### config.mk
export PLATFORM = asap7
export DESIGN_NAME = screen_state_sequencer
export DESIGN_NICKNAME = d
export VERILOG_FILES = /design/src/rtl/screen_state_sequencer.sv
export SDC_FILE = /design/constraint.sdc
export NUM_CORES = 1
export LEC_CHECK = 0
export ABC_AREA = 0
export BUFFER_PORTS_ARGS = -buffer_cell BUFx2_ASAP7_75t_R
export CORE_MARGIN = 3
export CORE_UTILIZATION = 50
export CORNER = BC
export DETAILED_ROUTE_END_ITERATION = 10
export MAX_ROUTING_LAYER = M5
export PLACE_DENSITY_LB_ADDON = 0.05
export SLEW_MARGIN = 20
export SYNTH_ARGS = -nofsm -noshare
export SYNTH_HDL_FRONTEND = slang
export SYNTH_SLANG_ARGS = --single-unit
export TNS_END_PERCENT = 10
### constraint.sdc
# times in ps, capacitances in fF
create_clock -name clk -period 620 [get_ports clk]
set_input_delay 31 -clock clk [delete_from_list [all_inputs] [get_ports clk]]
set_output_delay 31 -clock clk [all_outputs]
set_load 3 [all_outputs]
### src/rtl/screen_state_sequencer.sv
// Game-flow controller: owns the screen state (TITLE/PAUSE/PLAY/WIN/GAMEOVER),
// tracks lives and level, times pauses and end screens in video frames.
module screen_state_sequencer #(
    parameter int NUM_LIVES    = 3,
    parameter int NUM_LEVELS   = 4,
    parameter int PAUSE_FRAMES = 60,
    parameter int END_FRAMES   = 300
) (
    input  logic       clk,
    input  logic       resetN,
    input  logic       startOfFrame,
    input  logic       startKey,
    input  logic       playerHit,
    input  logic       levelClear,
    output logic [1:0] bgState,
    output logic [1:0] level,
    output logic [1:0] lives,
    output logic       gameActive,
    output logic       levelLoad,
    output logic [2:0] state_dbg
);

    localparam int MAX_FRAMES = (PAUSE_FRAMES > END_FRAMES) ? PAUSE_FRAMES : END_FRAMES;
    localparam int CNT_W      = ($clog2(MAX_FRAMES + 1) > 9) ? $clog2(MAX_FRAMES + 1) : 9;

    localparam logic [CNT_W-1:0] PAUSE_LAST = CNT_W'(PAUSE_FRAMES - 1);
    localparam logic [CNT_W-1:0] END_LAST   = CNT_W'(END_FRAMES - 1);
    localparam logic [1:0]       LIVES_INIT = 2'(NUM_LIVES);
    localparam logic [1:0]       LEVEL_LAST = 2'(NUM_LEVELS - 1);

    localparam logic [2:0] ST_TITLE    = 3'd0;
    localparam logic [2:0] ST_PAUSE    = 3'd1;
    localparam logic [2:0] ST_PLAY     = 3'd2;
    localparam logic [2:0] ST_WIN      = 3'd3;
    localparam logic [2:0] ST_GAMEOVER = 3'd4;

    logic [2:0]       state_q, state_d;
    logic [CNT_W-1:0] frame_cnt_q, frame_cnt_d;
    logic [1:0]       level_q, level_d;
    logic [1:0]       lives_q, lives_d;
    logic [1:0]       bg_state_q, bg_state_d;
    logic             game_active_q, game_active_d;
    logic             level_load_q, level_load_d;
    logic             load_req;
    logic             frame_counting;
    logic             state_change;

    // Next-state and score bookkeeping; playerHit takes priority over levelClear.
    always_comb begin
        state_d  = state_q;
        level_d  = level_q;
        lives_d  = lives_q;
        load_req = 1'b0;
        case (state_q)
            ST_TITLE: begin
                if (startKey) begin
                    state_d  = ST_PAUSE;
                    lives_d  = LIVES_INIT;
                    level_d  = 2'd0;
                    load_req = 1'b1;
                end
            end
            ST_PAUSE: begin
                if (startOfFrame && (frame_cnt_q == PAUSE_LAST)) begin
                    state_d = ST_PLAY;
                end
            end
            ST_PLAY: begin
                if (playerHit) begin
                    if (lives_q > 2'd1) begin
                        state_d  = ST_PAUSE;
                        lives_d  = lives_q - 2'd1;
                        load_req = 1'b1;
                    end else begin
                        state_d = ST_GAMEOVER;
                        lives_d = 2'd0;
                    end
                end else if (levelClear) begin
                    if (level_q < LEVEL_LAST) begin
                        state_d  = ST_PAUSE;
                        level_d  = level_q + 2'd1;
                        load_req = 1'b1;
                    end else begin
                        state_d = ST_WIN;
                    end
                end
            end
            ST_WIN, ST_GAMEOVER: begin
                if (startKey || (startOfFrame && (frame_cnt_q == END_LAST))) begin
                    state_d = ST_TITLE;
                end
            end
            default: state_d = ST_TITLE;
        endcase
    end

    // Frame counter restarts on every screen change so each timed screen starts at 0.
    always_comb begin
        state_change   = (state_d != state_q);
        frame_counting = (state_q == ST_PAUSE) || (state_q == ST_WIN) ||
                         (state_q == ST_GAMEOVER);
        frame_cnt_d    = frame_cnt_q;
        if (state_change) begin
            frame_cnt_d = '0;
        end else if (frame_counting && startOfFrame) begin
            frame_cnt_d = frame_cnt_q + 1'b1;
        end
    end

    // Outputs are decoded from the next state so they land together with it.
    always_comb begin
        bg_state_d = 2'b00;
        case (state_d)
            ST_TITLE:          bg_state_d = 2'b00;
            ST_PAUSE, ST_PLAY: bg_state_d = 2'b01;
            ST_WIN:            bg_state_d = 2'b10;
            ST_GAMEOVER:       bg_state_d = 2'b11;
            default:           bg_state_d = 2'b00;
        endcase
        game_active_d = (state_d == ST_PLAY);
        level_load_d  = load_req && !level_load_q;
    end

    always_ff @(posedge clk) begin
        if (resetN) begin
            state_q       <= ST_TITLE;
            frame_cnt_q   <= '0;
            level_q       <= 2'd0;
            lives_q       <= 2'd0;
            bg_state_q    <= 2'b00;
            game_active_q <= 1'b0;
            level_load_q  <= 1'b0;
        end else begin
            state_q       <= state_d;
            frame_cnt_q   <= frame_cnt_d;
            level_q       <= level_d;
            lives_q       <= lives_d;
            bg_state_q    <= bg_state_d;
            game_active_q <= game_active_d;
            level_load_q  <= level_load_d;
        end
    end

    assign bgState    = bg_state_q;
    assign level      = level_q;
    assign lives      = lives_q;
    assign gameActive = game_active_q;
    assign levelLoad  = level_load_q;
    assign state_dbg  = state_q;

endmodule
## After elaboration in Yosys (flattened, before gate mapping)

Index checks and enable logic that the tools add are counted.

- $add $sub $neg: 3
- Order comparisons: 2
- Eq/ne operators: 16
- Muxes and demuxes: 24
- Reductions and logical operators: 15

Operator list:

| operator | count |
|---|---|
| $mux 3 | 6 |
| $mux 2 | 8 |
| $eq 3x2->1 const B | 4 |
| $pmux 3 s4 | 1 |
| $ne 2x2->1 const B | 5 |
| $add 9x1->9 const B | 1 |
| $eq 9x6->1 const B | 1 |
| $eq 9x9->1 const B | 1 |
| $pmux 2 s2 | 2 |
| $eq 3x1->1 const B | 2 |
| $eq 3x3->1 const B | 2 |
| $pmux 2 s3 | 1 |
| $reduce_or 2->1 | 3 |
| $mux 1 | 5 |
| $reduce_and 5->1 | 1 |
| $logic_and 1x1->1 | 4 |
| $logic_not 3->1 | 1 |
| $logic_or 1x1->1 | 3 |
| $ne 3x3->1 | 1 |
| $reduce_and 3->1 | 1 |
| $add 2x1->2 const B | 1 |
| $gt 2x1->1 const B | 1 |
| $lt 2x2->1 const B | 1 |
| $pmux 1 s2 | 1 |
| 3 further kinds | 3 |

- Register bits: 20
- Input port bits: 6
- Word-level logic and storage cells: 67

## Logic depth before layout (Yosys ltp)

Gate-level depths: netlist of run 1.

- Depth after elaboration: 8
- Mapped depth: 7

## Worst setup path before layout of run 1

Ideal clock, no wire load.

- Kind: register -> register
- From: register frame_cnt_q[6]
- To: register frame_cnt_q[1]
- Setup time: 15.2 ps
- Arrival: 194.4 ps
- Required time: 604.8 ps
- Setup slack: 410.4 ps
- Stages on the path, launching flop included: 7
- Buffers on the path: 0
- Cell sequence: DFFHQNx1 > AND3x1 > AND4x2 > AO211x2 > AO21x1 > AND4x2 > AND3x2

- Longest elaborated chain between the ends: 7

RTL lines:

| item | RTL line | text |
|---|---|---|
| start, declared | 38 | `logic [CNT_W-1:0] frame_cnt_q, frame_cnt_d;` |
| start signal, assigned | 135 | `frame_cnt_q <= frame_cnt_d;` |
| $eq 9x9->1 | 89 | `if (startKey \|\| (startOfFrame && (frame_cnt_q == END_LAST))) begin` |
| $logic_and 1x1->1 | 89 |  |
| $logic_or 1x1->1 | 89 |  |
| $mux 3 | 89 |  |
| $pmux 3 s4 (*) | 54 | `case (state_q)` |
| $ne 3x3->1 (*) | 99 | `state_change = (state_d != state_q);` |
| $reduce_or 2->1 (no line) (*) | - |  |

Mark *: on every way between the ends. The rest lies on a longest branch, timed or not.
A chain may end at the register's enable or synchronous reset.

## Worst setup path in the final report of run 1

Ends and elaborated chain as after synthesis.

==> tab_implementation.tex, run 1 <==
\begin{tabular}{lr}
\hline
Metric & Value \\
\hline
\multicolumn{2}{l}{\textbf{Run status}} \\
\quad Outcome & finished, final reports clean \\
\multicolumn{2}{l}{\textbf{Min path}} \\
\quad Path type of the worst min-delay path & input port to register \\
\multicolumn{2}{l}{\textbf{Yosys}} \\
\quad Area fraction in compound gates after synthesis & roughly a fifth \\
\quad Portion of the post-synthesis area used by sequential elements & approximately a third \\
\quad Top-area cell type share of the netlist area & roughly a third \\
\quad Main flop type after synthesis & DFFHQNx1\_ASAP7\_75t\_R \\
\quad Main combinational cell family by area after synthesis & simple AND/OR/NAND/NOR gates \\
\quad Total number of yosys warnings & 1 \\
\quad Fraction of the mapped netlist area in adder cells & 0\% \\
\quad Number of flip-flops and latches in the synthesized netlist & 20 \\
\quad Basic-gate share of the synthesized area counting and, or, nand and nor cells & 32.0\% \\
\quad Number of distinct library cells after synthesis & 28 \\
\quad Synthesized area per cell & 0.124 µm² \\
\quad Synthesized cell area & 16.6 µm² \\
\quad Share of synthesized flip-flops with an asynchronous set or reset & 0\% \\
\quad Most frequent cell after synthesis & DFFHQNx1\_ASAP7\_75t\_R \\
\quad Post-synthesis xor/xnor area fraction & 4.83\% \\
\quad Synth area leader & DFFHQNx1\_ASAP7\_75t\_R \\
\quad Synthesized instance count & between 100 and 150 \\
\quad Ranking of synthesized cells by area & DFFHQNx1\_ASAP7\_75t\_R, AND2x2\_ASAP7\_75t\_R, OAI21x1\_ASAP7\_75t\_R \\
\quad Most common library cells after synthesis & DFFHQNx1\_ASAP7\_75t\_R, INVx1\_ASAP7\_75t\_R, AND2x2\_ASAP7\_75t\_R \\
\quad Syn Nets & 140 \\
\multicolumn{2}{l}{\textbf{Floorplan}} \\
\quad Vertical die dimension & between 10 and 15 µm \\
\quad Core area & just over 30 µm² \\
\quad Rows & 20 \\
\quad Die area & roughly 140 µm² \\
\quad Number of ports placed on the die boundary & 17 \\
\quad Initial core utilization & about 54\% \\
\quad Die extent in x & 11.8 µm \\
\multicolumn{2}{l}{\textbf{Route}} \\
\quad Vias per cell & 6.17 \\
\quad Detailed-route DRC error count & 0 \\
\quad Overall via count from detail\_route & $\sim$1200 \\
\quad Post-Route WL & about 300 µm \\
\quad DRT Pass-1 Iters & 2 \\
\quad Average wire per standard cell & 1.59 µm \\
\quad Post-detailed-route count of antenna-violating nets & 0 \\
\quad Starting DRC count in detailed routing & 19 \\
\multicolumn{2}{l}{\textbf{Global route}} \\
\quad Aggregate global-route resource usage & 3.57\% \\
\quad Remaining global-route overflow & 0 \\
\quad Pin count of the biggest net entering global routing & 13 \\
\quad Number of global-route vias before repair & between 1000 and 1500 \\
\quad First-pass GRT wire length & 491 µm \\
\multicolumn{2}{l}{\textbf{Finish}} \\
\quad Final antenna diode count & 0 \\
\quad Number of filler instances in the final layout & between 150 and 200 \\
\quad Storage element area & 5.83 µm² \\
\quad Fraction of layout cells with a size suffix above 1 & a little under two fifths \\
\quad Final Non-Filler Cells & between 150 and 200 \\
\quad Area of the multi-input gates & 9.48 µm² \\
\quad Post-route core utilization & roughly three fifths \\
\quad Final cell area excluding filler cells & 18.9 µm² \\
\quad NumNets Final & roughly 160 \\
\quad Layout overhead on the synthesized area & 13.8\% \\
\multicolumn{2}{l}{\textbf{STA}} \\
\quad Setup Total Neg Slack & 0 ps \\
\quad Worst Hold Slack & approximately 4.1 ps \\
\quad Hold violation count in the final report & 0 \\
\quad Final min period & approximately 220 ps \\
\quad Worst path setup slack after routing & around 400 ps \\
\quad Headroom to the max-slew limit & between 80\% and 90\% \\
\quad Final Max Tran Viols & 0 \\
\quad Number of endpoints failing setup at the final stage & 0 \\
\quad Worst-margin pin slew & just under 60 ps \\
\quad Setup skew after layout & approximately 3.3 ps \\
\quad Final period util & between 30\% and 40\% \\
\quad RSZ-0062 raised after global routing & false \\
\quad Max Clock Freq & 4650 MHz \\
\multicolumn{2}{l}{\textbf{Clock network}} \\
\quad Post-CTS setup-driven buffer insertion count & 0 \\
\quad Post\_cts resized & 0 \\
\quad TritonCTS clock tree & done \\
\quad Number of clock buffers inserted by TritonCTS & 3 \\
\quad Clock Root Buffer & BUFx2\_ASAP7\_75t\_R \\
\quad Count of hold buffers inserted by post-cts repair & 0 \\
\quad Clock latency reported for the late side of the worst-skew pair & 35 ps \\
\quad Maximum count of clock buffers along a single path & 2 \\
\quad H-Tree Depth & 1 \\
\quad CTS clk-pin slew, worst paths & between 20 and 30 ps \\
\quad Number of clock sinks seen by CTS & 20 \\
\multicolumn{2}{l}{\textbf{Job}} \\
\quad Max capacitance violation total & 0 \\
\multicolumn{2}{l}{\textbf{Placed design}} \\
\quad Input/output buffers & 16 \\
\quad HPWL after detailed placement & between 200 and 300 µm \\
\quad Final estimated routing congestion in global placement & 0.504 \\
\quad Worst slack, placed & roughly 400 ps \\
\quad Area after detailed placement & $\sim$19 µm² \\
\quad Placed cells & 186 \\
\multicolumn{2}{l}{\textbf{Power and ir drop}} \\
\quad Power density relative to cell area & roughly 4600 nW/µm² \\
\quad Final Power & roughly 0.087 mW \\
\quad Worst IR Drop VDD & between 0.002 and 0.003 V \\
\quad Leakage & around 11 nW \\
\multicolumn{2}{l}{\textbf{Critical path}} \\
\quad Endpoint kind of the worst setup timing path & register \\
\quad Category of the worst setup path launch point & register \\
\quad Required time at the worst-slack endpoint & around 650 ps \\
\quad Critical setup path kind & register to register \\
\quad Worst-path fanout max & 9 \\
\quad Data arrival time of the critical path & roughly 240 ps \\
\hline
\end{tabular}
-- power breakdown --
group          switching, mW  internal, mW  leakage [nW]  total (mW)
logic                0.00648       0.00542          8.04      0.0119
registers            0.00135        0.0496          3.27      0.0510
clock network         0.0163       0.00753         0.179      0.0238
total                 0.0242        0.0626          11.5      0.0868
-- final cells by class --
cell class	instances	area share, %
clock buffer	3	1.16
clock inverter	1	0.386
inverter	21	5.09
multi-input combinational	89	50.2
sequential	20	30.9
tap	40	6.17
timing repair buffer	16	6.17
-- path summary, 6_finish.rpt --
path | from | slack (ps) | cells past startpoint | to
hold / removal | resetN | 4 | 2 | level[0]
setup / recovery | frame_cnt_q[6] | 405 | 6 | frame_cnt_q[1]
hold reg to reg | levelLoad | 38 | 1 | levelLoad
setup reg to reg | frame_cnt_q[6] | 405 | 6 | frame_cnt_q[1]
-- state kept, by name (all words and copies together), names as in the netlist --
name         flops
state_dbg        3
lives            2
levelLoad        1
gameActive       1
bgState          2
level            2
frame_cnt_q      9
-- per-layer routing --
metal / wire length, µm / track usage (%)
M5: 14 / 1.09
M4: 24 / 1.33
M3: 139 / 5.04
M7: 0 / -
M6: 0 / -
M2: 124 / 5.91
-- cell usage in the layout (no fill, tap or decap), drive strengths merged --
master	instances
AND4	8
AO31	1
DFFHQN	20
OR3	3
OR2	4
XOR2	2
INV	22
NAND2	7
OR4	3
NOR2	2
AOI21	3
AO211	1
XNOR2	3
AND3	13
OA211	2
OR5	3
BUF	19
AOI211	2
OAI21	8
NAND3	1
AO21	7
OA21	3
AO32	1
AND2	12
-- logic make-up after synthesis --
family | count (synthesis)
DFF | 20
and+or+nand+nor | 56
AOI/OAI and AO/OA | 28
buffers and inverters | 25
xor gates and xnor gates | 5
-- critical path: stages (launching register included) --
cell and delay (ps):
DFFHQNx1_ASAP7_75t_R 53, AND3x1_ASAP7_75t_R 22, AND4x2_ASAP7_75t_R 32, AO211x2_ASAP7_75t_R 26, AO21x1_ASAP7_75t_R 14, AND4x2_ASAP7_75t_R 36
AND3x2_ASAP7_75t_R 24
(Power assumes the default switching activity.)
==> run 2, diff against run 1 <==
- clock period: 620 -> 176 ps (I/O delays scaled with it)
==> run 2 against run 1 <==
  * The flow now finishes with violations (setup timing)
  * Routed wire length grew 23%
  * Fmax rose by 12%
  * Sequential power rose to 3.5 times the previous value
  * Setup slack got worse by 420 ps
  * Sequential share of layout area fell by 5.4 points
  * Register-to-register slack got worse by 420 ps
  * Global-route usage is 0.71 points higher
  * Power rose to 3.8 times the previous value
  * Critical path depth unchanged
  * Critical path type unchanged
  * Highest routed layer unchanged
==> tab_implementation.tex, run 2 (synthesis results as in run 1) <==
\begin{tabular}{lr}
\hline
Metric & Value \\
\hline
\multicolumn{2}{l}{\textbf{Route}} \\
\quad Average wire per standard cell & 1.59 µm (about the same) \\
\quad Starting DRC count in detailed routing & 14 (-5) \\
\quad DRT Pass-1 Iters & 2 (unchanged) \\
\quad Overall via count from detail\_route & 1388 (+18\%) \\
\quad Post-Route WL & 373 µm (+23\%) \\
\quad Vias per cell & 5.93 (-3.8\%) \\
\quad Detailed-route DRC error count & 0 (unchanged) \\
\quad Post-detailed-route count of antenna-violating nets & 0 (unchanged) \\
\multicolumn{2}{l}{\textbf{Power and ir drop}} \\
\quad Pint & 0.240 mW (+280\%) \\
\quad Combinational share of power & 16.6\% (+2.9 points) \\
\quad Net switching power of the design & 0.0861 mW (+260\%) \\
\quad Worst IR Drop VDD & 0.00868 V (+210\%) \\
\quad Final Power & 0.326 mW (+280\%) \\
\quad Proportion of power drawn by flip-flops and latches & 55.0\% (-3.8 points) \\
\quad Leakage & 17.2 nW (+50\%) \\
\quad Share of total power in the clock network & 28.4\% (+0.9 points) \\
\quad Fraction of power spent switching nets & 26.4\% (-1.5 points) \\
\quad Power density relative to cell area & 14200 nW/µm² (+210\%) \\
\multicolumn{2}{l}{\textbf{Floorplan}} \\
\quad Core area & 30.9 µm² (unchanged) \\
\quad Die area & 138 µm² (unchanged) \\
\quad Vertical die dimension & 11.8 µm (unchanged) \\
\quad Rows & 20 (unchanged) \\
\quad Die extent in x & 11.8 µm (unchanged) \\
\quad Number of ports placed on the die boundary & 17 (unchanged) \\
\quad Initial core utilization & 53.7\% (unchanged) \\
\multicolumn{2}{l}{\textbf{Global route}} \\
\quad Pin count of the biggest net entering global routing & 12 (-1) \\
\quad Remaining global-route overflow & 0 (unchanged) \\
\quad First-pass GRT wire length & 586 µm (+19\%) \\
\quad Aggregate global-route resource usage & 4.28\% (+0.71 points) \\
\quad Number of global-route vias before repair & 1275 (+18\%) \\
\multicolumn{2}{l}{\textbf{Finish}} \\
\quad Commonest cells after routing, fill and taps aside & BUFx3\_ASAP7\_75t\_R, BUFx2\_ASAP7\_75t\_R, DFFHQNx1\_ASAP7\_75t\_R, INVx1\_ASAP7\_75t\_R, AND2x2\_ASAP7\_75t\_R \\
\quad Number of filler instances in the final layout & 167 (-8.2\%) \\
\quad Final Non-Filler Cells & 234 (+23\%) \\
\quad Number of flip-flops in the largest register & 9 (unchanged) \\
\quad NumNets Final & 201 (+28\%) \\
\quad Final antenna diode count & 0 (unchanged) \\
\quad Commonest non-fill, non-tap cell in the layout & BUFx3\_ASAP7\_75t\_R \\
\quad Register ranked first by flip-flop count & frame\_cnt\_q \\
\quad Fraction of layout cells with a size suffix above 1 & 54.6\% (+17 points) \\
\quad Layout overhead on the synthesized area & 38.6\% \\
\multicolumn{2}{l}{\textbf{Clock network}} \\
\quad Maximum count of clock buffers along a single path & 2 (unchanged) \\
\quad H-Tree Depth & 1 (unchanged) \\
\quad Number of clock buffers inserted by TritonCTS & 3 (unchanged) \\
\quad Number of clock sinks seen by CTS & 20 (unchanged) \\
\quad TritonCTS clock tree & done \\
\quad Clock latency reported for the late side of the worst-skew pair & 35 ps (about the same) \\
\quad CTS clk-pin slew, worst paths & 27 ps (about the same) \\
\quad Clock Root Buffer & BUFx2\_ASAP7\_75t\_R \\
\multicolumn{2}{l}{\textbf{STA}} \\
\quad Worst-margin pin slew & 34.3 ps (-24.4 ps) \\
\quad Worst path setup slack after routing & -16.3 ps (-421 ps) \\
\quad Final min period & 192 ps (-22.8 ps) \\
\quad Final period util & 109\% (+75 points) \\
\quad Max Clock Freq & 5200 MHz (+12\%) \\
\quad Headroom to the max-slew limit & 89.3\% (+7.6 points) \\
\quad Hold violation count in the final report & 0 (unchanged) \\
\quad RSZ-0062 raised after global routing & true \\
\quad Number of endpoints failing setup at the final stage & 12 (+12) \\
\quad Final Max Tran Viols & 0 (unchanged) \\
\quad Setup skew after layout & 3.23 ps (-0.0734 ps) \\
\multicolumn{2}{l}{\textbf{Critical path}} \\
\quad Slowest Stage Delay on Critical Path & 47 ps (-6 ps) \\
\quad Most prevalent standard cell on the critical path & AND4x2\_ASAP7\_75t\_R \\
\quad Critical path, cell by cell & AND3x1, AND4x2, AO211x2, AO21x1, AND4x2, AND3x2 \\
\quad Critical path's slowest cell & DFFHQNx1\_ASAP7\_75t\_R \\
\quad Worst-path fanout max & 5 (-4) \\
\quad Category of the worst setup path launch point & register \\
\quad Required time at the worst-slack endpoint & 206 ps (-444 ps) \\
\quad Endpoint kind of the worst setup timing path & register \\
\quad Critical setup path kind & register to register \\
\quad Data arrival time of the critical path & 222 ps (-22 ps) \\
\multicolumn{2}{l}{\textbf{Placed design}} \\
\quad Final estimated routing congestion in global placement & 0.529 (+4.9\%) \\
\quad Placed cells & 223 (+20\%) \\
\quad Input/output buffers & 16 (unchanged) \\
\quad HPWL after detailed placement & 296 µm (+17\%) \\
\multicolumn{2}{l}{\textbf{Min path}} \\
\quad Path type of the worst min-delay path & input port to register \\
\multicolumn{2}{l}{\textbf{Run status}} \\
\quad Outcome & finished, violations left \\
\quad Violations in the final reports & setup timing \\
\multicolumn{2}{l}{\textbf{Job}} \\
\quad Max capacitance violation total & 0 (unchanged) \\
\hline
\end{tabular}
run 2: cell types whose count changed in the layout (fill, tap and decap cells not counted), moves of 2 or more:
cell / delta
BUFx2_ASAP7_75t_R: +2
BUFx3_ASAP7_75t_R: +40
DFFHQNx1_ASAP7_75t_R: -2
DFFHQNx2_ASAP7_75t_R: +2
run 2: cell type report:
class,count,area (µm²),area share (%)
sequential,20,5.86,25.5
tap,40,1.17,5.07
inverter,21,0.977,4.24
multi-input combinational,90,9.72,42.2
timing repair buffer,59,4.96,21.5
clock buffer,4,0.335,1.46
run 2: power by group through the flow:
stage                     Combinational (mW)  Clock [mW]  Sequential [mW]
after floorplan                       0.0343           0            0.184
after global placement                0.0519           0            0.186
after detailed placement              0.0522           0            0.186
after CTS                             0.0545      0.0942            0.179
after global routing                  0.0570      0.0986            0.180
final                                 0.0543      0.0925            0.179
run 2: path summary, 6_finish.rpt:
path,start,to,slack (ps),cells past startpoint
min,levelClear,level[1],4,3
max reg2reg,frame_cnt_q[6],frame_cnt_q[3],-16,6
min reg2reg,levelLoad,levelLoad,38,1
max,frame_cnt_q[6],frame_cnt_q[3],-16,6
run 2: per-layer routing:
layer / vias up / GRT usage, % / routed length, µm
M5: 0 / 1.12 / 15
M7: - / - / 0
M2: 721 / 7.12 / 145
M1: 583 / - / -
M4: 14 / 1.42 / 39
M6: 0 / - / 0
M3: 70 / 6.30 / 172
run 2: critical path, delay by kind of cell, from the launching register on:
| kind | cells | cell delay, ps |
|---|---|---|
| flip-flops | 1 | 47 |
| AND/OR/NAND/NOR | 4 | 101 |
| AO/OA/AOI/OAI | 2 | 38 |
run 2: timing repair:
| item | 4_1_cts | 5_1_grt |
|---|---|---|
| endpoints found under the setup margin | 13 | 15 |
| hold buffers | 2 | 0 |
| endpoints found under the hold margin | 4 | 0 |
| gates cloned | 1 | 0 |
| setup buffers | 3 | 1 |
| pin swaps | 9 | 6 |
| resized for setup | 3 | 3 |
run 2: stage by stage:
| stage | area [µm²] | util [%] | hold slack [ps] | worst slack, ps | setup TNS (ps) |
|---|---|---|---|---|---|
| 2_1_floorplan | 16.6 | - | 21.2 | -26.3 | -249 |
| 3_3_place_gp | 21.9 | 70.8 | 23.5 | -20.4 | -207 |
| 3_5_place_dp | 21.9 | 70.8 | 23.5 | -21.2 | -224 |
| 4_1_cts | 22.9 | 74.1 | 4.07 | -16.3 | -132 |
| 5_1_grt | 23.0 | 74.5 | 3.07 | -20.6 | -180 |
| 6_report | 23.0 | 74.5 | 4.26 | -16.3 | -132 |
==> run 3, diff against run 2 <==
- SETUP_SLACK_MARGIN: default -> 30.0
==> run 3 against run 2 <==
  * The run still ends with setup timing unresolved
  * Combinational power is 0.7% higher
  * Global-route usage about the same
  * Cell count is the same
  * Critical path type unchanged
  * Largest power group unchanged
  * Clock skew down 0.25 ps
  * Setup slack hardly changed
==> tab_implementation.tex, run 3 (synthesis results as in run 1) <==
\begin{tabular}{lr}
\hline
Metric & Value \\
\hline
\multicolumn{2}{l}{\textbf{Finish}} \\
\quad Number of filler instances in the final layout & 166 (-0.60\%) \\
\quad Commonest non-fill, non-tap cell in the layout & BUFx3\_ASAP7\_75t\_R \\
\quad Storage element area & 5.86 µm² (unchanged) \\
\quad NumNets Final & 201 (unchanged) \\
\quad Number of flip-flops in the largest register & 9 (unchanged) \\
\quad Final antenna diode count & 0 (unchanged) \\
\quad Layout overhead on the synthesized area & 38.8\% \\
\quad Fraction of layout cells with a size suffix above 1 & 54.6\% (unchanged) \\
\quad Final Non-Filler Cells & 234 (unchanged) \\
\quad Final cell area excluding filler cells & 23.1 µm² (+0.13\%) \\
\quad Register ranked first by flip-flop count & frame\_cnt\_q \\
\quad Area of the multi-input gates & 9.72 µm² (unchanged) \\
\quad Commonest cells after routing, fill and taps aside & BUFx3\_ASAP7\_75t\_R, BUFx2\_ASAP7\_75t\_R, DFFHQNx1\_ASAP7\_75t\_R, INVx1\_ASAP7\_75t\_R, AND2x2\_ASAP7\_75t\_R \\
\multicolumn{2}{l}{\textbf{Critical path}} \\
\quad Required time at the worst-slack endpoint & 206 ps (about the same) \\
\quad Category of the worst setup path launch point & register \\
\quad Data arrival time of the critical path & 222 ps (about the same) \\
\quad CP Buf/Inv Count & 0 (unchanged) \\
\quad Critical path, cell by cell & AND3x1, AND4x2, AO211x2, AO21x1, AND4x2, AND3x2 \\
\quad Number of stages on the worst setup path & 6 (unchanged) \\
\quad Critical path's slowest cell & DFFHQNx1\_ASAP7\_75t\_R \\
\quad Critical setup path kind & register to register \\
\quad Worst Reg2Reg Path Length in Cells & 6 (unchanged) \\
\quad Endpoint kind of the worst setup timing path & register \\
\quad Most prevalent standard cell on the critical path & AND4x2\_ASAP7\_75t\_R \\
\quad Crit-path leading delay family & simple AND/OR/NAND/NOR gates \\
\quad Slowest Stage Delay on Critical Path & 47 ps (about the same) \\
\quad Worst-path fanout max & 5 (unchanged) \\
\multicolumn{2}{l}{\textbf{Power and ir drop}} \\
\quad Final Power & 0.327 mW (+0.29\%) \\
\quad Leakage & 17.2 nW (+0.27\%) \\
\quad Worst IR Drop VDD & 0.00870 V (+0.24\%) \\
\quad Power density relative to cell area & 14200 nW/µm² (+0.16\%) \\
\multicolumn{2}{l}{\textbf{Route}} \\
\quad Detailed-route DRC error count & 0 (unchanged) \\
\quad Starting DRC count in detailed routing & 13 (-1) \\
\quad DRT Pass-1 Iters & 2 (unchanged) \\
\quad Post-Route WL & 374 µm (+0.27\%) \\
\quad Average wire per standard cell & 1.60 µm (+0.27\%) \\
\quad Post-detailed-route count of antenna-violating nets & 0 (unchanged) \\
\quad Vias per cell & 6.00 (+1.2\%) \\
\quad Overall via count from detail\_route & 1404 (+1.2\%) \\
\multicolumn{2}{l}{\textbf{Placed design}} \\
\quad HPWL after detailed placement & 296 µm (unchanged) \\
\quad Area after detailed placement & 21.9 µm² (unchanged) \\
\quad Placed cells & 223 (unchanged) \\
\quad Input/output buffers & 16 (unchanged) \\
\quad Final estimated routing congestion in global placement & 0.529 (unchanged) \\
\multicolumn{2}{l}{\textbf{Run status}} \\
\quad Outcome & finished, violations left \\
\quad Violations in the final reports & setup timing \\
\multicolumn{2}{l}{\textbf{STA}} \\
\quad RSZ-0062 raised after global routing & true \\
\quad Headroom to the max-slew limit & 89.3\% (about the same) \\
\quad Setup Total Neg Slack & -133 ps (-0.537 ps) \\
\quad Worst path setup slack after routing & -16.3 ps (-0.00120 ps) \\
\quad Worst-margin pin slew & 34.2 ps (-0.0685 ps) \\
\quad Worst Hold Slack & 4.50 ps (+0.235 ps) \\
\quad Final period util & 109\% (about the same) \\
\quad Max Clock Freq & 5200 MHz (about the same) \\
\quad Setup skew after layout & 2.98 ps (-0.250 ps) \\
\quad Number of endpoints failing setup at the final stage & 12 (unchanged) \\
\quad Final Max Tran Viols & 0 (unchanged) \\
\quad Hold violation count in the final report & 0 (unchanged) \\
\quad Final min period & 192 ps (+0.00120 ps) \\
\multicolumn{2}{l}{\textbf{Global route}} \\
\quad Number of global-route vias before repair & 1274 (-0.078\%) \\
\quad Remaining global-route overflow & 0 (unchanged) \\
\quad Global-route M4 utilization & 1.42\% (unchanged) \\
\quad GR Layer Usage M2 & 7.14\% (+0.025 points) \\
\quad GR M3 Demand/Resource & 6.32\% (+0.022 points) \\
\quad Pin count of the biggest net entering global routing & 12 (unchanged) \\
\quad Most utilized layer in the global route result & M2 \\
\quad Aggregate global-route resource usage & 4.29\% (+0.013 points) \\
\quad First-pass GRT wire length & 588 µm (+0.34\%) \\
\multicolumn{2}{l}{\textbf{Floorplan}} \\
\quad Number of ports placed on the die boundary & 17 (unchanged) \\
\quad Die area & 138 µm² (unchanged) \\
\quad Initial core utilization & 53.7\% (unchanged) \\
\quad Die extent in x & 11.8 µm (unchanged) \\
\quad Core area & 30.9 µm² (unchanged) \\
\quad Vertical die dimension & 11.8 µm (unchanged) \\
\quad Rows & 20 (unchanged) \\
\multicolumn{2}{l}{\textbf{Min path}} \\
\quad Number of cells on the worst hold path & 3 (unchanged) \\
\quad Path type of the worst min-delay path & input port to register \\
\multicolumn{2}{l}{\textbf{Clock network}} \\
\quad H-Tree Depth & 1 (unchanged) \\
\quad Clock latency reported for the late side of the worst-skew pair & 35 ps (about the same) \\
\quad TritonCTS clock tree & done \\
\quad Number of clock buffers inserted by TritonCTS & 3 (unchanged) \\
\quad CTS clk-pin slew, worst paths & 27 ps (about the same) \\
\quad Clock Root Buffer & BUFx2\_ASAP7\_75t\_R \\
\quad Number of clock sinks seen by CTS & 20 (unchanged) \\
\quad Maximum count of clock buffers along a single path & 2 (unchanged) \\
\multicolumn{2}{l}{\textbf{Job}} \\
\quad Max capacitance violation total & 0 (unchanged) \\
\hline
\end{tabular}
run 3: worst paths after layout:
path / start / end / slack [ps]
worst max-delay path: frame_cnt_q[6] / frame_cnt_q[3] / -16
worst min-delay path: levelClear / level[1] / 4
worst max register to register: frame_cnt_q[6] / frame_cnt_q[3] / -16
worst min register to register: levelLoad / levelLoad / 38
run 3: cell type report:
cell class / count / share of cell area (%)
Multi-Input combinational cell: 90 / 42.2
Sequential cell: 20 / 25.4
Timing Repair Buffer: 59 / 21.6
Tap cell: 40 / 5.06
Inverter: 21 / 4.24
Clock buffer: 4 / 1.45
run 3: per-stage QoR:
| step | util, % | setup WS [ps] |
|---|---|---|
| after floorplan | - | -26.3 |
| after global placement | 70.8 | -20.4 |
| after detailed placement | 70.8 | -21.2 |
| after CTS | 74.1 | -16.3 |
| after global routing | 74.6 | -20.6 |
| final | 74.6 | -16.3 |
run 3: routing by layer:
layer  part of all wire (%)  routed length [µm]
M4                       10                  38
M6                        0                   0
M7                        0                   0
M3                       46                 173
M2                       39                 147
M5                      4.0                  15
run 3: timing repair:
item,4_1_cts,5_1_grt
gates cloned,1,0
pin swaps,18,5
setup endpoints to repair,18,22
hold buffers,2,0
resized for setup,3,5
hold endpoints to repair,4,0
setup buffers,3,1
run 3: where the power goes:
group / total [mW] / internal, mW / leakage [nW] / switching, mW
sequential: 0.179 / 0.175 / 3.36 / 0.00435
clock: 0.0931 / 0.0369 / 0.217 / 0.0562
combinational: 0.0547 / 0.0284 / 13.7 / 0.0262
total: 0.327 / 0.240 / 17.2 / 0.0868
run 3: worst min-delay path: cells and delay by family:
| kind | cells | cell delay (ps) |
|---|---|---|
| AO/OA/AOI/OAI | 1 | 21 |
| buffers and inverters | 1 | 12 |
| AND/OR/NAND/NOR | 1 | 11 |
